===== src/rtl/cpu_gen2_pkg.sv =====
// cpu_gen2_pkg
// Shared definitions for the second-generation accumulator CPU:
//   - state_e      : control state machine encoding
//   - OP_*         : 3-bit opcode values of the instruction format
//   - field helpers: bit positions of the I bit and opcode field as a
//                    function of the data width
//   - state decode : which states drive the read / write / halted strobes
package cpu_gen2_pkg;

  typedef enum logic [2:0] {
    FETCH_A  = 3'd0,
    FETCH_M  = 3'd1,
    DECODE   = 3'd2,
    INDIR    = 3'd3,
    EXEC_RD  = 3'd4,
    EXEC_ALU = 3'd5,
    STORE    = 3'd6,
    HALT     = 3'd7
  } state_e;

  localparam logic [2:0] OP_AND = 3'd0;
  localparam logic [2:0] OP_ADD = 3'd1;
  localparam logic [2:0] OP_SUB = 3'd2;
  localparam logic [2:0] OP_OR  = 3'd3;
  localparam logic [2:0] OP_LDA = 3'd4;
  localparam logic [2:0] OP_STA = 3'd5;
  localparam logic [2:0] OP_JMP = 3'd6;
  // Opcode 7 is JZ when direct and HLT when the I bit is set.
  localparam logic [2:0] OP_JZ  = 3'd7;

  // The indirect bit is always the instruction MSB.
  function automatic int iBitPos(input int dataW);
    return dataW - 1;
  endfunction

  // The opcode occupies the three bits directly below the indirect bit.
  function automatic int opMsbPos(input int dataW);
    return dataW - 2;
  endfunction

  function automatic int opLsbPos(input int dataW);
    return dataW - 4;
  endfunction

  // States that hold a memory read open until mem_ready.
  function automatic logic isReadState(input state_e s);
    return (s == FETCH_M) || (s == INDIR) || (s == EXEC_RD);
  endfunction

endpackage


===== src/rtl/cpu_gen2_alu.sv =====
// cpu_gen2_alu
// Combinational arithmetic/logic unit of the accumulator CPU.
// Ports:
//   op_i     : opcode of the executing instruction
//   ac_i     : current accumulator
//   dr_i     : operand fetched from memory
//   e_i      : current E (carry) flag
//   result_o : new accumulator value
//   eNext_o  : new E flag (ADD carry-out, SUB not-borrow, else unchanged)
module cpu_gen2_alu
  import cpu_gen2_pkg::*;
#(
  parameter int DATA_W = 8
) (
  input  logic [2:0]        op_i,
  input  logic [DATA_W-1:0] ac_i,
  input  logic [DATA_W-1:0] dr_i,
  input  logic              e_i,
  output logic [DATA_W-1:0] result_o,
  output logic              eNext_o
);

  logic [DATA_W:0] sum;
  logic [DATA_W:0] diff;

  // One extra bit on both sums exposes the carry and the borrow; SUB sets
  // E when no borrow occurred, i.e. AC >= DR.
  always_comb begin
    sum      = {1'b0, ac_i} + {1'b0, dr_i};
    diff     = {1'b0, ac_i} - {1'b0, dr_i};
    result_o = ac_i;
    eNext_o  = e_i;
    case (op_i)
      OP_AND: result_o = ac_i & dr_i;
      OP_ADD: begin
        result_o = sum[DATA_W-1:0];
        eNext_o  = sum[DATA_W];
      end
      OP_SUB: begin
        result_o = diff[DATA_W-1:0];
        eNext_o  = ~diff[DATA_W];
      end
      OP_OR:  result_o = ac_i | dr_i;
      OP_LDA: result_o = dr_i;
      default: begin
        result_o = ac_i;
        eNext_o  = e_i;
      end
    endcase
  end

endmodule


===== src/rtl/cpu_gen2.sv =====
// cpu_gen2
// Parametrised accumulator CPU that drives a shared single-port memory
// directly, with a ready handshake so the memory may insert wait states.
// DATA_W must be at least ADDR_W+4 so the I bit, opcode and address fit.
// Ports:
//   clk       : clock, rising edge
//   reset     : synchronous active-low reset
//   mem_ready : memory completes the current read/write this cycle
//   mem_rdata : read data, valid when read && mem_ready
//   address   : memory address (the AR register)
//   mem_wdata : write data (AC while write, else 0)
//   read      : memory read strobe
//   write     : memory write strobe
//   halted    : CPU is in HALT
//   acc       : accumulator value
//   carry     : E flag
module cpu_gen2
  import cpu_gen2_pkg::*;
#(
  parameter int DATA_W = 8,
  parameter int ADDR_W = 4
) (
  input  logic              clk,
  input  logic              reset,
  input  logic              mem_ready,
  input  logic [DATA_W-1:0] mem_rdata,
  output logic [ADDR_W-1:0] address,
  output logic [DATA_W-1:0] mem_wdata,
  output logic              read,
  output logic              write,
  output logic              halted,
  output logic [DATA_W-1:0] acc,
  output logic              carry
);

  localparam int IBIT   = iBitPos(DATA_W);
  localparam int OP_MSB = opMsbPos(DATA_W);
  localparam int OP_LSB = opLsbPos(DATA_W);

  state_e            stateQ, stateD;
  logic [ADDR_W-1:0] pcQ, pcD;
  logic [ADDR_W-1:0] arQ, arD;
  logic [DATA_W-1:0] irQ, irD;
  logic [DATA_W-1:0] drQ, drD;
  logic [DATA_W-1:0] acQ, acD;
  logic              eQ, eD;
  logic              readQ, writeQ, haltedQ;

  logic              iBit;
  logic [2:0]        opField;
  logic [ADDR_W-1:0] addrField;
  logic [ADDR_W-1:0] ptr;
  state_e            dispState;
  logic              takeJump;
  logic [DATA_W-1:0] aluResult;
  logic              aluE;

  assign iBit      = irQ[IBIT];
  assign opField   = irQ[OP_MSB:OP_LSB];
  assign addrField = irQ[ADDR_W-1:0];

  cpu_gen2_alu #(
    .DATA_W(DATA_W)
  ) u_alu (
    .op_i    (opField),
    .ac_i    (acQ),
    .dr_i    (drQ),
    .e_i     (eQ),
    .result_o(aluResult),
    .eNext_o (aluE)
  );

  // Operand dispatch shared by DECODE and INDIR. In INDIR the effective
  // address is the pointer arriving on the bus, so jumps and stores use it
  // in the same cycle it is latched into AR.
  always_comb begin
    ptr       = (stateQ == INDIR) ? mem_rdata[ADDR_W-1:0] : addrField;
    dispState = EXEC_RD;
    takeJump  = 1'b0;
    case (opField)
      OP_JMP: begin
        dispState = FETCH_A;
        takeJump  = 1'b1;
      end
      OP_JZ: begin
        dispState = FETCH_A;
        takeJump  = (acQ == '0);
      end
      OP_STA:  dispState = STORE;
      default: dispState = EXEC_RD;
    endcase
  end

  // Next-state logic. Memory states hold all registers (and hence the bus)
  // until mem_ready; mem_ready in any other state has no effect.
  always_comb begin
    stateD = stateQ;
    pcD    = pcQ;
    arD    = arQ;
    irD    = irQ;
    drD    = drQ;
    acD    = acQ;
    eD     = eQ;
    unique case (stateQ)
      FETCH_A: begin
        arD    = pcQ;
        stateD = FETCH_M;
      end
      FETCH_M: begin
        if (mem_ready) begin
          irD    = mem_rdata;
          pcD    = pcQ + ADDR_W'(1);
          stateD = DECODE;
        end
      end
      DECODE: begin
        arD = addrField;
        if (opField == OP_JZ && iBit) begin
          stateD = HALT;
        end else if (iBit) begin
          stateD = INDIR;
        end else begin
          stateD = dispState;
          if (takeJump) pcD = ptr;
        end
      end
      INDIR: begin
        if (mem_ready) begin
          arD    = ptr;
          stateD = dispState;
          if (takeJump) pcD = ptr;
        end
      end
      EXEC_RD: begin
        if (mem_ready) begin
          drD    = mem_rdata;
          stateD = EXEC_ALU;
        end
      end
      EXEC_ALU: begin
        acD    = aluResult;
        eD     = aluE;
        stateD = FETCH_A;
      end
      STORE: begin
        if (mem_ready) stateD = FETCH_A;
      end
      HALT: stateD = HALT;
      default: stateD = FETCH_A;
    endcase
  end

  // State register. The strobes are decoded from the next state so they
  // are registered yet still exactly track the current state.
  always_ff @(posedge clk) begin
    if (!reset) begin
      stateQ  <= FETCH_A;
      pcQ     <= '0;
      arQ     <= '0;
      irQ     <= '0;
      drQ     <= '0;
      acQ     <= '0;
      eQ      <= 1'b0;
      readQ   <= 1'b0;
      writeQ  <= 1'b0;
      haltedQ <= 1'b0;
    end else begin
      stateQ  <= stateD;
      pcQ     <= pcD;
      arQ     <= arD;
      irQ     <= irD;
      drQ     <= drD;
      acQ     <= acD;
      eQ      <= eD;
      readQ   <= isReadState(stateD);
      writeQ  <= (stateD == STORE);
      haltedQ <= (stateD == HALT);
    end
  end

  assign address   = arQ;
  assign mem_wdata = writeQ ? acQ : '0;
  assign read      = readQ;
  assign write     = writeQ;
  assign halted    = haltedQ;
  assign acc       = acQ;
  assign carry     = eQ;

endmodule


===== config.mk =====
export PLATFORM = ihp-sg13g2
export DESIGN_NAME = cpu_gen2
export DESIGN_NICKNAME = d
export VERILOG_FILES = /design/src/rtl/cpu_gen2_pkg.sv /design/src/rtl/cpu_gen2_alu.sv /design/src/rtl/cpu_gen2.sv
export SDC_FILE = /design/constraint.sdc
export NUM_CORES = 1
export LEC_CHECK = 0
export BUFFER_PORTS_ARGS = -buffer_cell sg13g2_buf_2
export CORE_MARGIN = 30
export CORE_UTILIZATION = 55
export CTS_BUF_LIST = sg13g2_buf_16
export CTS_CLUSTER_SIZE = 7
export DETAILED_ROUTE_END_ITERATION = 8
export GPL_TIMING_DRIVEN = 0
export MAX_ROUTING_LAYER = Metal4
export PLACE_DENSITY = 0.76
export SYNTH_ARGS = -nofsm -noshare
export SYNTH_HDL_FRONTEND = slang
export SYNTH_SLANG_ARGS = --single-unit

===== constraint.sdc =====
create_clock -name clk -period 1.5 [get_ports clk]
set_input_delay 0.075 -clock clk [delete_from_list [all_inputs] [get_ports clk]]
set_output_delay 0.075 -clock clk [all_outputs]
set_load 0.005 [all_outputs]

# Word-level counts from Yosys, hierarchy flattened
# Cells that the tools add are included.
[totals]
reg_bits = 39
latchBits = 0
ramBits = 0
mem_bits_ro = 0
in_bits = 11
out_inout_bits = 24
elab_cells = 77
n_memories = 0
[classes]
add_sub_neg = 3
multipliers = 0
n_div = 0
order_cmp = 0
n_eq_ne = 23
shift = 0
n_mux = 21
bitwise = 3
n_reduce_logical = 17
[op_table]
columns = ["op", "count"]
rows = [
  ["$pmux 8 s5", 1],
  ["$eq 3x3->1 const B", 11],
  ["$mux 4", 7],
  ["$pmux 3 s8", 1],
  ["$pmux 4 s3", 2],
  ["$mux 3", 6],
  ["$eq 3x2->1 const B", 5],
  ["$reduce_and 2->1", 5],
  ["$add 8x8->9", 1],
  ["$eq 3x1->1 const B", 3],
  ["$sub 8x8->9", 1],
  ["$and 8x8->8", 1],
  ["$logic_not 8->1", 1],
  ["$mux 8", 1],
  ["$ne 2x2->1 const B", 4],
  ["$or 8x8->8", 1],
  ["$logic_not 3->1", 2],
  ["$pmux 3 s2", 1],
  ["$reduce_bool 3->1", 2],
  ["$reduce_and 5->1", 1],
  ["$reduce_bool 5->1", 1],
  ["$add 4x1->4 const B", 1],
  ["$pmux 1 s2", 2],
  ["$logic_or 1x1->1", 2],
  ["other kinds (4)", 4],
]

# Depth between registers and ports, before layout
# Gate-level depths: netlist (run 1).
[logic_depth]
depth_word = 9
ltp_mapped = 9
depth_no_buf = 7

# Cells and area by module
# From an unflattened synthesis (run 1), not the netlist that was laid out.
[hier_totals]
hier_cells = 427
hier_area_um2 = 5680.7
[modules_own_cells]
columns = ["module", "n_inst", "cells_each", "area_per_inst_um2", "seq_area_each_um2"]
rows = [
  ["cpu_gen2", 1, 218, 3712.3, 1910.6],
  ["cpu_gen2_alu", 1, 209, 1968.4, 0.0],
]

# Least setup slack after synthesis (run 1)
# OpenSTA, ideal clock, no wires.
[synth_timing]
path_type = "reg-to-reg"
startpoint = "register acQ[2] (netlist: acc[2])"
endpoint = "register acQ[5] (netlist: acc[5])"
setup_time_ps = 122
t_arrival_ps = 1144
t_required_ps = 1378
slack_ps = 233
path_stages_with_launch = 8
n_path_buf = 0
period_less_slack_ps = 1267
path_cell_list = "dfrbpq_1 inv_1 a221oi_1 o21ai_1 a21oi_2 mux2_1 a221oi_1 nor2_1"
[synth_between]
elab_chain_cells = 2
elab_cells_between_ends = 3
classes_between = "add/sub: 2; mux: 1"
[synth_rtl]
columns = ["element", "line", "text"]
rows = [
  ["start, declared", "cpu_gen2.sv:45", "logic [DATA_W-1:0] acQ, acD;"],
  ["start signal, assigned", "cpu_gen2.sv:162", "acQ <= '0;"],
  ["start signal, assigned", "cpu_gen2.sv:173", "acQ <= acD;"],
  ["$sub 8x8->9 / $add 8x8->9 (equally long branches)", "cpu_gen2_alu.sv:30, cpu_gen2_alu.sv:29", ""],
  ["$pmux 8 s5 (*)", "cpu_gen2_alu.sv:33", "case (op_i)"],
]
# Every way passes the cells marked *; elsewhere a longest branch is shown, timed or not.
# A chain may end at the register's enable or synchronous reset.

# Worst setup path in the final report (run 1)
[layout_timing]
startpoint = "register acQ[4] (netlist: acc[4])"
endpoint = "register acQ[6] (netlist: acc[6])"
# The elaborated chain is that of the path after synthesis.

==> results of run 1 <==
[registers in the layout, indices dropped and copies added, names as in the netlist]
signal	flops
read	1
acc	8
carry	1
halted	1
drQ	8
pcQ	4
stateQ	3
write	1
irQ	8
address	4
[synth_stat cells]
| library cell | n |
|---|---|
| and3_2 | 1 |
| a21o_1 | 5 |
| xor2_1 | 7 |
| o21ai_1 | 33 |
| nand4_1 | 5 |
| tiehi | 1 |
| or3_1 | 1 |
| nor4_2 | 1 |
| nor3_1 | 12 |
| nand3_1 | 9 |
| a21oi_1 | 47 |
| nand2b_1 | 24 |
| and2_1 | 15 |
| nor2b_2 | 2 |
| a22oi_1 | 7 |
| buf_8 | 1 |
| inv_1 | 17 |
| nor2_1 | 43 |
| buf_4 | 4 |
| nor2b_1 | 15 |
| buf_1 | 11 |
| xnor2_1 | 7 |
| a21oi_2 | 1 |
| mux2_1 | 10 |
| nand3b_1 | 1 |
| nand2_1 | 43 |
| dfrbpq_1 | 39 |
| nor4_1 | 3 |
| buf_2 | 9 |
| a221oi_1 | 17 |
| or2_1 | 4 |
[worst reg2reg max path, delay by kind of cell (launching register included)]
kind | cells | stage delay, ps
simple gates | 3 | 410
compound gates | 3 | 340
buf+inv | 2 | 230
flops | 1 | 200
xor+xnor | 1 | 120
[cell type report]
| class | count | area [µm²] | share of cell area (%) |
|---|---|---|---|
| flip-flops and latches | 39 | 1920 | 28.5 |
| multi-input cells | 313 | 3070 | 45.6 |
| clock buffers | 9 | 408 | 6.06 |
| tie cells | 39 | 283 | 4.20 |
| inverters | 17 | 94.3 | 1.40 |
| repair buffers | 80 | 720 | 10.7 |
| clock inverters | 1 | 5.44 | 0.0808 |
| plain buffers | 24 | 234 | 3.48 |
[repair_timing]
action | in CTS | in global routing
resized for setup | 9 | 25
setup buffers | 12 | 10
pin swaps | 5 | 10
setup endpoints to repair | 14 | 21
[layout by cell type (no fill, tap or decap), types with 10 or more instances in the layout]
cell type	count
a21oi_1	46
a221oi_1	17
and2_1	15
buf_1	42
buf_2	51
dfrbpq_1	36
inv_1	17
mux2_1	10
nand2_1	43
nand2b_1	23
nor2_1	43
nor2b_1	13
o21ai_1	33
tiehi	39
[metrics by stage]
stage                     std cells  instance area [µm²]  hold slack [ps]  total power [W]  TNS [ps]
after floorplan                 433                 5550              181          0.00162         0
after global placement          466                 5850              256          0.00168         0
after detailed placement        492                 6040              238          0.00169     -1010
after CTS                       514                 6570             64.3          0.00292         0
after global routing            522                 6730             69.5          0.00299     -89.5
final                           522                 6730             75.8          0.00292         0
[cell families after synthesis]
| kind of cell | Yosys count |
|---|---|
| compound gates | 110 |
| xor+xnor | 14 |
| buf+inv | 42 |
| flops | 39 |
| mux | 10 |
| other cells | 1 |
| simple gates | 179 |
[per-layer routing]
metal / vias to the layer above / global-route usage, %
Metal5: - / -
Metal4: 0 / 0.316
Metal3: 121 / 9.77
Metal2: 1408 / 16.9
Metal1: 1612 / -
[final timing paths]
kind | end | cells past startpoint
setup reg to reg | acc[6]$_SDFFE_PN0P_ | 9
setup / recovery | acc[6]$_SDFFE_PN0P_ | 9
hold reg to reg | carry$_SDFFE_PN0P_ | 2
hold / removal | read$_SDFF_PN0_ | 2
[power by group through the flow]
stage / logic, W / clock network [W] / registers, W
final: 0.000240 / 0.00122 / 0.00146
after detailed placement: 0.000221 / 0 / 0.00147
after global routing: 0.000261 / 0.00127 / 0.00146
after CTS: 0.000227 / 0.00124 / 0.00146
after global placement: 0.000208 / 0 / 0.00147
after floorplan: 0.000154 / 0 / 0.00147
==> flow_summary.toml, run 1 <==
[sta]
grt_setup_unrepaired = "true"
worst_pin_slew_ps = 306
fanout_violations = 0
setup-violations-final = 0
relSlewSlack_pct = 87.8
slew_viol_final = 0
finalHoldViolations = 0
fin_crit_ps = 1440
fmax_mhz = 695
fin_crit_sh_pct = 95.9
finClkSkew_ps = 2.69
fin_ws_ps = 62.1

[worst_setup_path]
arrival_ps = 1470
cp-end-kind = "flop"
worstPathRequired_ps = 1530
crit_slowest_cell = "or3_1"
critPathMaxFanout = 8
path_buf_inv = 2
critPathMostFrequentCell = "a221oi_1"
critical_path_class = "flop to flop"
rrSetupSlack_ps = 60
regToRegStartpoint = "acc[4]$_SDFFE_PN0P_"
path_cells = "buf_4 > buf_2 > nor2_1 > nor3_2 > a221oi_1 > or3_1 > xor2_1 > a221oi_1 > a21oi_1"
cp-startpoint = "acc[4]$_SDFFE_PN0P_"
cp_top_family = "simple AND/OR/NAND/NOR gates"
startpoint_type = "flop"
worst_path_largest_cell_delay_ps = 220

[worst_hold_path]
hold_path.class = "input pin to flop"
min_from = "reset"

[floorplanning]
start_util_pct = 57.3
tap_cells = 0
die_h_um = 158
num_rows = 25
fp.dieW_um = 158
io_pins = 35
dieArea_mm2 = 0.0250
design.core.area_mm2 = 0.00921

[clock_network]
htreeDepth = 3
root_buffer = "buf_16"
cts_buffers = 9
clkTransAtPathRegs_ps = 20
holdBufCountCts = 0
cts.path.max_buffers = 2
clk_latency_ps = 160
cts_tree = "built"
cts_sinks = 39

[grt]
grt_pass1_wl_um = 18600
grt_pass1_vias = 3006
grt-ovfl-total = 0
grt_max_degree = 9
gr-usage-all-layers_pct = 9.08
antenna_found_initial = 0

[place]
preCtsSetupSlack_ps = -145
dp_hpwl_um = 9190
io_buffers = 33
place_congestion = 0.591

[run]
drv_cap = 0

[layout]
nFillCells = 427
layout.nets = 534
drive_above_1_share_pct = 16.9
area_growth_syn_to_layout_pct = 27.6
antenna_cells = 0
final_util_pct = 73.1

[routing]
drc = 0
avgViaCountPerCell = 6.02
drt_iter0_drc = 269
routedWlPerCell_um = 23.3
metal2_length_um = 6250
first_pass_iters = 4
ant_nets = 0
num_vias = 3141
top_layer = "Metal4"
dr_wl_metal3_um = 5070
wl_um = 12200
wl_metal4_um = 836

[power_and_ir_drop]
leakage_nw = 196
ir_drop_uv = 3460
clock_power_share_pct = 41.8
combinationalPowerShare_pct = 8.2
pwr-share-seq_pct = 50.0
p_per_area_mw_per_mm2 = 433
switchingPower_w = 0.000500
intPower_w = 0.00242
swShare_pct = 17.1

[yosys]
synthSimpleGateAreaFrac_pct = 28.7
ys_seq_area_share_pct = 36.2
syn_area_per_cell_um2 = 13.4
synth_comb_area_leader = "simple AND/OR/NAND/NOR gates"
synth_top_area_share_pct = 36.2
synth_compound_gate_area_share_pct = 21.3
yosysTopAreaCell = "dfrbpq_1"
ys_seq_elements = 39
ys_warn_count = 1
synth_area_mm2 = 0.00528
synthTopCellsByArea = "dfrbpq_1 36%, a21oi_1 8.1%, nand2_1 5.9%"
synthMuxAreaShare_pct = 3.44
synth_cell_types = 31
synthCells = 395
synthXorXnorAreaFrac_pct = 3.85

[run_status]
status = "finished, final reports clean"
Power figures use the tool's default switching activity.
==> run 2, diff against run 1 <==
--- a/config.mk
+++ b/config.mk
@@ -5,6 +5,7 @@
 export SDC_FILE = /design/constraint.sdc
 export NUM_CORES = 1
 export LEC_CHECK = 0
+export ABC_AREA = 1
 export BUFFER_PORTS_ARGS = -buffer_cell sg13g2_buf_2
 export CORE_MARGIN = 30
 export CORE_UTILIZATION = 55
@@ -13,7 +14,7 @@
 export DETAILED_ROUTE_END_ITERATION = 8
 export GPL_TIMING_DRIVEN = 0
 export MAX_ROUTING_LAYER = Metal4
-export PLACE_DENSITY = 0.76
+export PLACE_DENSITY = 0.77
 export SYNTH_ARGS = -nofsm -noshare
 export SYNTH_HDL_FRONTEND = slang
 export SYNTH_SLANG_ARGS = --single-unit
==> run 2 against run 1 <==
Compared with the run above: fmax barely moved; cell count fell by 7.9%; core utilization fell by 2.6 points; hold slack improved by 32 ps; non-clock buffer count fell by 42; worst setup slack improved by 0.88 ps; flip-flop and latch count did not move; critical path depth fell by 1; critical endpoint is now drQ[6]$_SDFFE_PN0P_; highest routed layer unchanged.
==> flow_summary.toml, run 2 <==
[grt]
grt_max_degree = 9
antenna_found_initial = 0
grt_pass1_wl_um = 16300
gr-usage-all-layers_pct = 8.47
grt-ovfl-total = 0
grt_pass1_vias = 2600

[yosys]
ys_seq_elements = 39
synth_cell_types = 24
yosysTopAreaCell = "dfrbpq_1"
yosys-top-cells-count = "70 x inv_1, 50 x a21oi_1, 48 x nand2_1, 45 x o21ai_1, 39 x dfrbpq_1"
ys_warn_count = 1
synthCells = 382
synth_top_area_share_pct = 40.3
synthTopCellsByArea = "dfrbpq_1 40%, a21oi_1 9.6%, o21ai_1 8.6%"
ys_seq_area_share_pct = 40.3
synth_area_mm2 = 0.00474
yosysMostFrequentCell = "inv_1"
syn_area_per_cell_um2 = 12.4
synth_flop_cell = "dfrbpq_1"

[worst_setup_path]
arrival_ps = 1470
r2r-end = "drQ[6]$_SDFFE_PN0P_"
rrSetupSlack_ps = 60
critPathMaxFanout = 8
startpoint_type = "flop"
worstPathRequired_ps = 1530
regToRegStartpoint = "stateQ[0]$_SDFF_PN0_"
path_buf_inv = 3
cp_top_family = "buffers and inverters"
worst_path_largest_cell_delay_ps = 220
critical_path_class = "flop to flop"
path_cells = "nor2_1 > nand2_1 > nor2b_1 > inv_1 > buf_1 > buf_1 > o21ai_1 > a21oi_1"
r2r_cells = 8
crit_slowest_cell = "dfrbpq_1"
cp-end-kind = "flop"
critPathMostFrequentCell = "buf_1"

[worst_hold_path]
min_path_cells = 3
hold_path.class = "input pin to flop"
min_from = "mem_rdata[0]"
holdPathEnd = "drQ[0]$_SDFFE_PN0P_"

[floorplanning]
die_h_um = 153
num_rows = 24
design.core.area_mm2 = 0.00836
start_util_pct = 56.7
dieArea_mm2 = 0.0234
tap_cells = 0
fp.dieW_um = 153
io_pins = 35

[layout]
drive_above_1_share_pct = 14.3
final_cell_mix = "71 x inv_1, 49 x a21oi_1, 45 x nand2_1, 45 x o21ai_1, 39 x tiehi"
layout.cells.non_filler = 481
final_common_cell = "inv_1"
antenna_cells = 0
area_growth_syn_to_layout_pct = 24.3
layout.nets = 493

[sta]
setup-violations-final = 0
grt_setup_unrepaired = "true"
fanout_violations = 0
fin_ws_ps = 63.0
finalHoldViolations = 0
slew_viol_final = 0
fmax_mhz = 696
fin_crit_ps = 1440
fin_hold_ws_ps = 107
finClkSkew_ps = 1.42
relSlewSlack_pct = 81.0
fin_crit_sh_pct = 95.8
worst_pin_slew_ps = 476

[routing]
num_vias = 2802
avgViaCountPerCell = 5.83
ant_nets = 0
routedWlPerCell_um = 22.0
first_pass_iters = 5
drc = 0
wl_um = 10600
drt_iter0_drc = 214

[place]
io_buffers = 33
dp.cells = 461
preCtsSetupSlack_ps = -37.9
place_congestion = 0.590
dp_hpwl_um = 8200

[clock_network]
htreeDepth = 3
cts_tree = "built"
clk_latency_ps = 160
root_buffer = "buf_16"
clkTransAtPathRegs_ps = 20
cts_buffers = 9
cts_sinks = 39
cts.path.max_buffers = 2
holdBufCountCts = 0

[run_status]
status = "finished, final reports clean"

[power_and_ir_drop]
leakage_nw = 188
ir_drop_uv = 15900
power_w = 0.00315
p_per_area_mw_per_mm2 = 534

[run]
drv_cap = 0
==> run 2: area by class of cell <==
cell class	count	area [µm²]
Inverter	70	381
Clock buffer	9	408
Buffer	11	103
Timing Repair Buffer	51	432
Multi-Input combinational cell	261	2360
Sequential cell	39	1920
Tie cell	39	283
Fill cell	417	2470
Clock inverter	1	5.44
==> run 2: repair_timing <==
item | CTS | global route
pin swaps | 0 | 3
setup buffers | 0 | 10
gates cloned | 0 | 0
setup endpoints to repair | 1 | 8
gates resized for setup | 1 | 9
==> run 2: logic make-up (layout without fill, tap and decap cells) <==
| family | count (synthesis) | after routing | share of synthesized area [%] |
|---|---|---|---|
| xor gates and xnor gates | 5 | 5 | 1.53 |
| AOI/OAI and AO/OA | 107 | 107 | 21.5 |
| buffers and inverters | 81 | 142 | 10.2 |
| other | 1 | 39 | 0.153 |
| and+or+nand+nor | 149 | 149 | 26.3 |
| DFF | 39 | 39 | 40.3 |
==> run 2: stage by stage <==
stage                     cell area [µm²]  setup TNS [ps]  utilization, %
after floorplan                      5020               0               -
after global placement               5310           -45.4            63.6
after detailed placement             5370           -37.9            64.3
after CTS                            5790               0            69.3
after global routing                 5890            -213            70.5
final                                5890               0            70.5
==> run 2: worst register-to-register path: stages (launching register included) <==
cell and delay, ps:
dfrbpq_1 220, nor2_1 130, nand2_1 130, nor2b_1 140
inv_1 150, buf_1 140, buf_1 190, o21ai_1 150
a21oi_1 60
==> run 2: worst max path at each step <==
stage	start	depth (start not counted)	to	slack, ps
3_3_place_gp	irQ[5]$_SDFFE_PN0P_	6	carry$_SDFFE_PN0P_	-50
6_report	stateQ[0]$_SDFF_PN0_	8	drQ[6]$_SDFFE_PN0P_	60
5_1_grt	acc[1]$_SDFFE_PN0P_	14	carry$_SDFFE_PN0P_	-70
3_5_place_dp	irQ[5]$_SDFFE_PN0P_	6	carry$_SDFFE_PN0P_	-40
2_1_floorplan	acc[1]$_SDFFE_PN0P_	18	carry$_SDFFE_PN0P_	220
4_1_cts	stateQ[0]$_SDFF_PN0_	9	acc[5]$_SDFFE_PN0P_	30
==> run 2: power by group <==
group          internal (W)  switching (W)
registers           0.00152      0.0000433
logic              0.000129       0.000239
clock network      0.000872       0.000346
==> run 2: metal layers <==
layer | wire, µm | vias to the layer above | track usage, % | share of wire, %
Metal1 | - | 1437 | - | -
Metal2 | 5660 | 1211 | 16.5 | 53
Metal3 | 4170 | 154 | 8.76 | 39
Metal4 | 753 | 0 | 0.0383 | 7.1
Metal5 | 0 | - | - | 0
